--- config.mk ---
export PLATFORM = asap7
export DESIGN_NAME = fetch_prefetch_buffer
export DESIGN_NICKNAME = d
export VERILOG_FILES = /design/src/rtl/fetch_prefetch_buffer.sv
export SDC_FILE = /design/constraint.sdc
export NUM_CORES = 1
export LEC_CHECK = 0
export BUFFER_PORTS_ARGS = -buffer_cell BUFx2_ASAP7_75t_R
export CORE_MARGIN = 0.5
export CORE_UTILIZATION = 52
export CORNER = BC
export DETAILED_ROUTE_END_ITERATION = 16
export PLACE_DENSITY = 0.81
export SETUP_SLACK_MARGIN = 10.0
export SLEW_MARGIN = 20
export SYNTH_ARGS = -nofsm -noshare
export SYNTH_HDL_FRONTEND = slang
export SYNTH_SLANG_ARGS = --single-unit
--- constraint.sdc ---
# times in ps, capacitances in fF
create_clock -name clk_i -period 320 [get_ports clk_i]
set_input_delay 64 -clock clk_i [delete_from_list [all_inputs] [get_ports clk_i]]
set_output_delay 64 -clock clk_i [all_outputs]
set_load 2 [all_outputs]
--- src/rtl/fetch_prefetch_buffer.sv ---
// ============================================================================
// fetch_prefetch_buffer
// Sequential instruction fetcher with a DEPTH-entry {pc, instr} prefetch FIFO.
// Revision: 1.0
// ============================================================================
`default_nettype none

module fetch_prefetch_buffer #(
    parameter int          DEPTH    = 4,
    parameter logic [31:0] RESET_PC = 32'h0000_0000
) (
    input  logic        clk_i,
    input  logic        nrst_i,
    output logic        imem_req_o,
    output logic [31:0] imem_addr_o,
    input  logic        imem_ack_i,
    input  logic [31:0] imem_rdata_i,
    output logic        id_valid_o,
    output logic [31:0] id_instr_o,
    output logic [31:0] id_pc_o,
    input  logic        id_ready_i,
    input  logic        redirect_i,
    input  logic [31:0] redirect_pc_i
);

    localparam int PTR_W = $clog2(DEPTH);
    localparam int CNT_W = PTR_W + 1;

    localparam logic [CNT_W-1:0] FULL_CNT = CNT_W'(DEPTH);

    localparam logic [1:0] ST_IDLE = 2'd0;
    localparam logic [1:0] ST_WAIT = 2'd1;
    localparam logic [1:0] ST_DROP = 2'd2;

    logic [1:0]       state_q,     state_d;
    logic [31:0]      fetch_pc_q,  fetch_pc_d;
    logic [31:0]      drop_addr_q, drop_addr_d;
    logic [CNT_W-1:0] count_q,     count_d;
    logic [PTR_W-1:0] rd_ptr_q,    rd_ptr_d;
    logic [PTR_W-1:0] wr_ptr_q,    wr_ptr_d;

    logic [31:0] pc_mem_q    [DEPTH];
    logic [31:0] instr_mem_q [DEPTH];

    logic [31:0] redirect_pc_w;
    logic        push_w;
    logic        pop_w;

    assign redirect_pc_w = redirect_pc_i & 32'hFFFF_FFFC;

    // Redirect wins over both FIFO operations in the same cycle.
    assign push_w = (state_q == ST_WAIT) & imem_ack_i & ~redirect_i;
    assign pop_w  = (count_q != '0) & id_ready_i & ~redirect_i;

    always_ff @(posedge clk_i or negedge nrst_i) begin
        if (!nrst_i) begin
            state_q <= ST_IDLE;
        end else begin
            state_q <= state_d;
        end
    end

    always_comb begin
        state_d     = state_q;
        fetch_pc_d  = fetch_pc_q;
        drop_addr_d = drop_addr_q;
        case (state_q)
            ST_IDLE: begin
                if (redirect_i) begin
                    fetch_pc_d = redirect_pc_w;
                end else if (count_q < FULL_CNT) begin
                    state_d = ST_WAIT;
                end
            end
            ST_WAIT: begin
                if (imem_ack_i && redirect_i) begin
                    fetch_pc_d = redirect_pc_w;
                    state_d    = ST_IDLE;
                end else if (imem_ack_i) begin
                    fetch_pc_d = fetch_pc_q + 32'd4;
                    state_d    = (count_d < FULL_CNT) ? ST_WAIT : ST_IDLE;
                end else if (redirect_i) begin
                    // The memory still owes an ack for the old address.
                    drop_addr_d = fetch_pc_q;
                    fetch_pc_d  = redirect_pc_w;
                    state_d     = ST_DROP;
                end
            end
            ST_DROP: begin
                if (redirect_i) begin
                    fetch_pc_d = redirect_pc_w;
                end
                if (imem_ack_i) begin
                    state_d = ST_IDLE;
                end
            end
            default: begin
                state_d = ST_IDLE;
            end
        endcase
    end

    always_comb begin
        imem_req_o  = (state_q == ST_WAIT) || (state_q == ST_DROP);
        imem_addr_o = (state_q == ST_DROP) ? drop_addr_q : fetch_pc_q;
        id_valid_o  = (count_q != '0);
        id_instr_o  = instr_mem_q[rd_ptr_q];
        id_pc_o     = pc_mem_q[rd_ptr_q];
    end

    always_comb begin
        count_d  = count_q;
        rd_ptr_d = rd_ptr_q;
        wr_ptr_d = wr_ptr_q;
        if (redirect_i) begin
            count_d  = '0;
            rd_ptr_d = '0;
            wr_ptr_d = '0;
        end else begin
            if (push_w) begin
                wr_ptr_d = wr_ptr_q + PTR_W'(1);
            end
            if (pop_w) begin
                rd_ptr_d = rd_ptr_q + PTR_W'(1);
            end
            case ({push_w, pop_w})
                2'b10:   count_d = count_q + CNT_W'(1);
                2'b01:   count_d = count_q - CNT_W'(1);
                default: count_d = count_q;
            endcase
        end
    end

    always_ff @(posedge clk_i or negedge nrst_i) begin
        if (!nrst_i) begin
            fetch_pc_q  <= RESET_PC;
            drop_addr_q <= RESET_PC;
            count_q     <= '0;
            rd_ptr_q    <= '0;
            wr_ptr_q    <= '0;
        end else begin
            fetch_pc_q  <= fetch_pc_d;
            drop_addr_q <= drop_addr_d;
            count_q     <= count_d;
            rd_ptr_q    <= rd_ptr_d;
            wr_ptr_q    <= wr_ptr_d;
        end
    end

    always_ff @(posedge clk_i or negedge nrst_i) begin
        if (!nrst_i) begin
            for (int i = 0; i < DEPTH; i++) begin
                pc_mem_q[i]    <= '0;
                instr_mem_q[i] <= '0;
            end
        end else if (push_w) begin
            pc_mem_q[wr_ptr_q]    <= fetch_pc_q;
            instr_mem_q[wr_ptr_q] <= imem_rdata_i;
        end
    end

endmodule

`default_nettype wire

Yosys cells after proc, flatten, opt, wreduce, memory -nomap -nowiden
Cells that the tools add are included.

cells by class
  $add $sub $neg = 5
  order comparisons = 5
  equal/unequal tests = 8
  muxes and demuxes = 29
  bitwise logic cells = 9
  reductions and logical operators = 11

operator list
  operator                 number
  $mux W32                 9
  $bwmux W128              2
  $bmux W32 S2             2
  $demux W32 S2            1
  $pmux W32 S2             1
  $add A32 B3 Y32 const B  1
  $mux W2                  10
  $reduce_and A4 Y1        2
  $ge A3 B3 Y1 const B     2
  $lt A3 B3 Y1 const B     2
  $ne A2 B2 Y1 const B     3
  $not A2 Y3               2
  $pmux W2 S3              1
  $pmux W3 S2              1
  $reduce_bool A2 Y1       3
  $add A2 B1 Y2 const B    2
  $and A1 B1 Y1            4
  $eq A2 B1 Y1 const B     2
  $eq A2 B2 Y1 const B     2
  $ne A4 B3 Y1 const B     1
  $add A3 B1 Y3 const B    1
  $lt A3 B1 Y1 const B     1
  $mux W3                  1
  $not A1 Y1               3
  other kinds (7)          8

word-level totals
  register bits = 329
  bits of input ports = 69
  output and inout bits = 98
  word-level logic and storage cells = 81

Logic depth before layout (Yosys ltp)
Gate-level depths: netlist of run 1.

  word-level depth = 11
  depth in mapped cells = 10
  depth with buffers taken out = 5

Worst setup path before layout of run 1
OpenSTA, ideal clock, no wires.

  path kind = input to register
  start = input redirect_i
  end = register pc_mem_q[0] (netlist bit)
  library setup time = 14.7 ps
  arrival time = 238.3 ps
  required time = 305.3 ps
  setup slack = 67.0 ps
  cell stages on the path = 9
  buffers on the path = 5
  path through = BUFx2 INVx1 AND4x1 BUFx3 AND3x1 BUFx2 BUFx3 BUFx3 OA21x2

between the ends
  longest elaborated chain between the ends = 2

ends and longest elaborated chain
  what                            line  source
  start: declaration              22    input logic redirect_i,
  $not A1 Y1                      52    assign push_w = (state_q == ST_WAIT) & imem_ack_i & ~redirect_i;
  $and A1 B1 Y1                   52
  end signal: indexed assignment  157   pc_mem_q[wr_ptr_q] <= fetch_pc_q;
  end: declaration                42    logic [31:0] pc_mem_q [DEPTH];

No other way between the ends.
A chain may end at the register's enable or synchronous reset.

Worst setup path in the final report of run 1
  start = register rd_ptr_q[1]
  end = output id_instr_o[15]

between the ends
  longest elaborated chain between the ends = 4

ends and longest elaborated chain
  what                                         line  source
  start: declaration                           39    logic [PTR_W-1:0] rd_ptr_q, rd_ptr_d;
  start signal: assignment                     145   rd_ptr_q <= rd_ptr_d;
  $not A2 Y3 (implied by the code)             107   id_instr_o = instr_mem_q[rd_ptr_q];
  $bmux W32 S2                                 107
  $mux W32 (implied by the code) (2 in a row)  107
  end: declaration                             19    output logic [31:0] id_instr_o,

No other way between the ends. The select of a mux whose other input is x is not followed.

==> metrics, run 1 <==
status complete, but fails checks; failing checks negative setup slack; worst setup margin -1.59 ps; fraction of layout cells with a size suffix above 1 0.285; fin nets 2354; clock share of power 0.244; routability cong. 0.542; hold crit path type in2async; Syn Area/Cell 0.140 um2; grt total ovfl 0; fin crit period 322 ps; detailed-route via count 18.6k; dpl cell area 287 um2; NetSw 1.60 mW; Residual DRC 0; Core Footprint 502 um2; post-route clock period utilization 1.00; area of the die 551 um2; Die Wd 23.5 um; Final Cell Area 296 um2; slowest stage cell, crit path OA211x2; Max stage delay on crit path 53 ps; initial drt markers 553; cells after synthesis 1877; Root Driver BUFx8; WP data arrival 258 ps; mean number of vias per cell 7.56; Critical Path Fanout Max 64; peak supply drop 5.75 mV; Leakage Power 158 nW; R2R Setup Slk 49 ps; CTS tree built; CP delay by family, top compound AO/OA/AOI/OAI gates; first-pass GRT wire length 8850 um; Pins Over Slew Limit 0; io pins 167; part of the power in registers 0.419; XOR/XNOR Fraction of Synth Area 0.00555; WS Path Type reg2out; Reg clk slew, reported paths 14 ps; Tot GR Track Use 0.121; DRT antenna net count 0; Comb pwr share 0.338; synthesized flop and latch total 329; vias in the first global route 17.1k; Internal 3.14 mW; Crit Reg-Reg Endpoint fetch_pc_q[23]; latest clock arrival within the worst-skew pair 69 ps; Critical Path RT 256 ps; Fmax 3110 MHz; Worst setup EP type output pin; WL/cell 2.31 um; Max-Cap Viols 0; detailed-route wire length 5680 um; buffers and inverters on the worst path 3; Slew headroom 0.427; Clock Path Buffers 3; Design Power 4.74 mW; worst path cell trace INVx1 > BUFx6f > OA211x2 > AO21x1 > BUFx2; top_reg_cell synth DFFASRHQNx1; sw frac 0.338; post-synthesis simple-gate area fraction 0.199; port buffer count 164; Adder-Cell Fraction of Synth Area 0; diodes inserted 0; DP HPWL 3670 um; Initial Utilization 0.523; post-synthesis async set-or-reset flop share 1.00; Hold WS 4.41 ps; TritonCTS Buffers 18; htree depth 1; PwrDens 16000 nW/um2; setup TNS -3.08 ps; combinational family with the most area after synthesis compound AO/OA/AOI/OAI gates; number of fill cells in the layout 2503; die height 23.5 um; Least-Margin Pin Slew 183 ps; worst slack, placed 48.4 ps; Crit Reg-Reg Startpoint fetch_pc_q[5]; CTS sink cnt 329; compound-gate portion of the synthesized area 0.243; first-pass iteration count of the detailed router 4; post-synthesis sequential area ratio 0.475; Mapped Area 263 um2; Max Clock Skew 7.33 ps; Ys Warns 1; pin count of the biggest net entering global routing 73; RSZ-0062 raised after global routing yes; worst r2r path cells 5; final setup fails 3; Synth cell types 43; row count 83; Fin. Hold Viols 0; area grow syn2layout 12.8%; crit path launch type flop
## registers in the layout, summed over array words and instances (netlist names)
name         count
rd_ptr_q         2
pc_mem_q       128
fetch_pc_q      32
count_q          3
wr_ptr_q         2
state_q          2
drop_addr_q     32
instr_mem_q    128
## worst max-delay path by stage
stage | startpoint | slack [ps] | to | cells past startpoint
2_1_floorplan | redirect_i | 67 | pc_mem_q[0] | 9
3_3_place_gp | imem_ack_i | 51 | pc_mem_q[90] | 7
3_5_place_dp | imem_ack_i | 48 | pc_mem_q[87] | 7
4_1_cts | rd_ptr_q[0] | 12 | id_instr_o[21] | 6
5_1_grt | rd_ptr_q[1] | -8 | id_instr_o[15] | 5
6_report | rd_ptr_q[1] | -2 | id_instr_o[15] | 5
## repair_timing
action | CTS | global route
hold buffers | 1 | 0
gates resized for setup | 7 | 28
setup buffers | 2 | 1
endpoints found under the hold margin | 10 | 0
gates cloned | 0 | 2
endpoints found under the setup margin | 93 | 85
pin swaps | 0 | 12
## power groups by stage
stage	Sequential (mW)	Combinational, mW	Clock (mW)
floorplan	1.95	1.26	0
global placement	2.01	1.54	0
detailed placement	2.02	1.56	0
CTS	1.98	1.58	1.16
global route	2.00	1.67	1.20
finish	1.99	1.60	1.15
## cell families after synthesis
group / Yosys count
buffers and inverters: 328
XOR/XNOR: 9
flip-flops: 329
other: 1
AND/OR/NAND/NOR: 585
AO/OA/AOI/OAI: 625
## cell usage in the layout, fill, tap and decap left out, drive strengths merged
cell / count
AND2: 129
AND3: 44
AND4: 4
AO21: 279
AO22: 4
AO221: 10
AO222: 2
AO31: 2
AO32: 16
AOI21: 89
AOI211: 2
BUF: 254
DFFASRHQN: 329
INV: 166
NAND2: 198
NAND3: 2
NOR2: 146
NOR3: 3
OA21: 132
OA211: 74
OA222: 1
OA31: 1
OAI21: 11
OAI22: 2
OR2: 13
OR3: 27
OR4: 16
OR5: 3
TIEHI: 329
XNOR2: 7
XOR2: 2
## stage by stage
step           std cells  utilization
2_1_floorplan       2205            -
3_3_place_gp        2425        0.571
3_5_place_dp        2425        0.571
4_1_cts             2460        0.586
5_1_grt             2463        0.590
6_report            2463        0.590
## metal layers
layer	global-route usage	wire length, um	up-vias
M3	0.258	2880	1419
M7	0	0	-
M6	0	0	0
M2	0.300	1980	10376
M4	0.0212	692	135
M1	-	-	6694
M5	0.0147	118	0
## Yosys cell counts, types with 20 or more instances
cell         number  area share
AO21x1          279       0.093
NOR2x1          146       0.049
INVx1           158       0.026
NAND2x1         198       0.066
OA21x2          132       0.051
OR3x1            20      0.0067
OA211x2          74       0.033
BUFx2           135       0.037
AOI21x1          89       0.040
DFFASRHQNx1     329        0.47
AND3x1           44       0.015
AND2x2          128       0.043
## area by class of cell
cell class                 count  area [um2]  area share
clock buffer                  26        6.79      0.0229
clock inverter                 6       0.539     0.00182
inverter                     160        7.03      0.0237
multi-input combinational   1219         118       0.400
sequential                   329         125       0.421
tap                          166        4.84      0.0163
tie                          329        14.4      0.0486
timing repair buffer         228        19.5      0.0659
Note: power is estimated with default switching activity, not from simulation.
==> run 2: changes to the inputs <==
--- a/config.mk
+++ b/config.mk
@@ -10,7 +10,7 @@
 export CORE_UTILIZATION = 52
 export CORNER = BC
 export DETAILED_ROUTE_END_ITERATION = 16
-export PLACE_DENSITY = 0.81
+export PLACE_DENSITY = 0.73
 export SETUP_SLACK_MARGIN = 10.0
 export SLEW_MARGIN = 20
 export SYNTH_ARGS = -nofsm -noshare
==> metrics, run 2 (same netlist as run 1, synthesis figures left out) <==
launch point of the worst path rd_ptr_q[1]; initial drt markers 411 (-26%); first-pass iteration count of the detailed router 4 (unchanged); Fin. Hold Viols 4 (+4); Worst setup EP type output pin; Crit Reg-Reg Endpoint fetch_pc_q[23]; htree depth 1 (unchanged); Slew headroom 0.431 (+0.00350); Hold WS -10.3 ps (-14.8 ps); TritonCTS Buffers 19 (+1); area grow syn2layout 13.9%; M3 WL 3010 um (+4.4%); fin nets 2386 (+1.4%); DR WL M4 658 um (-4.9%); Final Cell Area 299 um2 (+1.0%); worst r2r path cells 5 (unchanged); failing checks negative hold slack; Die Wd 23.5 um (unchanged); WS Path Type reg2out; DP HPWL 3740 um (+2.1%); NetSw 1.61 mW (+0.74%); PwrDens 16000 nW/um2 (about the same); latest clock arrival within the worst-skew pair 67 ps (-2 ps); crit path launch type flop; Least-Margin Pin Slew 182 ps (-1.12 ps); Critical Path RT 256 ps (about the same); post-route clock period utilization 0.986 (-0.0185); Pins Over Slew Limit 0 (unchanged); Clock Path Buffers 3 (unchanged); RSZ-0062 raised after global routing yes; Design Power 4.79 mW (+1.1%); number of fill cells in the layout 2690 (+7.5%); Finished Core Util 0.596 (+0.00592); row count 83 (unchanged); R2R Setup Slk 46 ps (-3 ps); Comb pwr share 0.345 (+0.007); CTS sink cnt 329 (unchanged); hold crit path type in2async; fraction of layout cells with a size suffix above 1 0.290 (+0.00566); most frequent cells in the layout DFFASRHQNx1, TIEHIx1, AO21x1; placed cells 2436 (+0.45%); area of the multi-input gates 118 um2 (-0.44%); Internal 3.18 mW (+1.3%); Initial Utilization 0.523 (unchanged); Crit Reg-Reg Startpoint fetch_pc_q[4]; sw frac 0.337 (-0.00123); fin crit period 316 ps (-5.92 ps); die height 23.5 um (unchanged); diodes inserted 0 (unchanged); setup TNS 0 ps (+3.08 ps); grt total ovfl 0 (unchanged); Core Footprint 502 um2 (unchanged); worst setup margin 4.34 ps (+5.92 ps); Register Area 125 um2 (unchanged); DRT M2 WL 2090 um (+5.3%); Max-Cap Viols 0 (unchanged); routability cong. 0.534 (-1.4%); hold_buf cts 0 (-1); Max Clock Skew 6.27 ps (-1.06 ps); area of the die 551 um2 (unchanged); Residual DRC 0 (unchanged); port buffer count 164 (unchanged); WP data arrival 252 ps (-6 ps); detailed-route wire length 5870 um (+3.3%); Root Driver BUFx8; vias in the first global route 17.0k (-0.23%); pin count of the biggest net entering global routing 79 (+8.2%); part of the power in registers 0.413 (-0.006); status complete, but fails checks; first-pass GRT wire length 8930 um (+0.92%); peak supply drop 5.53 mV (-3.9%); clock share of power 0.241 (-0.003); final std cells w/o fill 2494 (+1.3%); CTS tree built; WL/cell 2.35 um (+2.0%); io pins 167 (unchanged); worst setup path endpoint id_instr_o[15]; Reg clk slew, reported paths 14 ps (about the same); worst slack, placed 54.6 ps (+6.24 ps); Fmax 3170 MHz (+1.9%); detailed-route via count 18.9k (+1.6%); Critical Path Fanout Max 42 (-34%); Leakage Power 162 nW (+2.8%); DRT antenna net count 0 (unchanged); top flop regs instr_mem_q: 128 flops, pc_mem_q: 128 flops; mean number of vias per cell 7.58 (+0.29%); Tot GR Track Use 0.123 (+0.00173); final setup fails 0 (-3); dpl cell area 288 um2 (+0.46%)
==> run 2: worst min path at each step <==
stage,from,end,slack [ps],cells past startpoint
finish,nrst_i,instr_mem_q[104],-10,1
detailed placement,drop_addr_q[13],drop_addr_q[13],39,1
floorplan,drop_addr_q[30],drop_addr_q[30],38,1
global placement,drop_addr_q[30],drop_addr_q[30],39,1
global route,nrst_i,instr_mem_q[104],0.6,1
CTS,nrst_i,instr_mem_q[105],2,1
==> run 2: layout make-up <==
class                   instances  share of cell area
inverters                     160              0.0235
well taps                     166              0.0162
repair buffers                259              0.0770
flip-flops and latches        329               0.417
tie cells                     329              0.0481
clock inverters                 5             0.00136
multi-input cells            1219               0.394
clock buffers                  27              0.0231
==> run 2: worst max-delay path, cell delays in order (launching register included) <==
cell and delay [ps]:
DFFASRHQNx1 43, INVx1 11, BUFx4f 23, OA211x2 50, AO21x1 18, BUFx2 17
==> run 2: power by group through the flow <==
| stage | clock network [mW] | logic (mW) | registers [mW] |
|---|---|---|---|
| floorplan | 0 | 1.26 | 1.95 |
| global placement | 0 | 1.56 | 2.00 |
| detailed placement | 0 | 1.57 | 2.01 |
| CTS | 1.17 | 1.58 | 1.98 |
| global route | 1.21 | 1.73 | 2.00 |
| finish | 1.16 | 1.66 | 1.98 |
==> run 2: metal layers <==
metal / up-vias / part of all wire / GRT usage
M1: 6757 / - / -
M2: 10664 / 0.36 / 0.304
M3: 1371 / 0.51 / 0.264
M4: 121 / 0.11 / 0.0190
M5: 0 / 0.019 / 0.0151
M6: 0 / 0 / 0
M7: - / 0 / 0
==> run 2: repair_timing <==
item	in CTS	in global routing
cloned	0	12
pin swaps	0	2
gates resized for setup	10	31
endpoints found under the setup margin	35	61
setup buffers	0	14
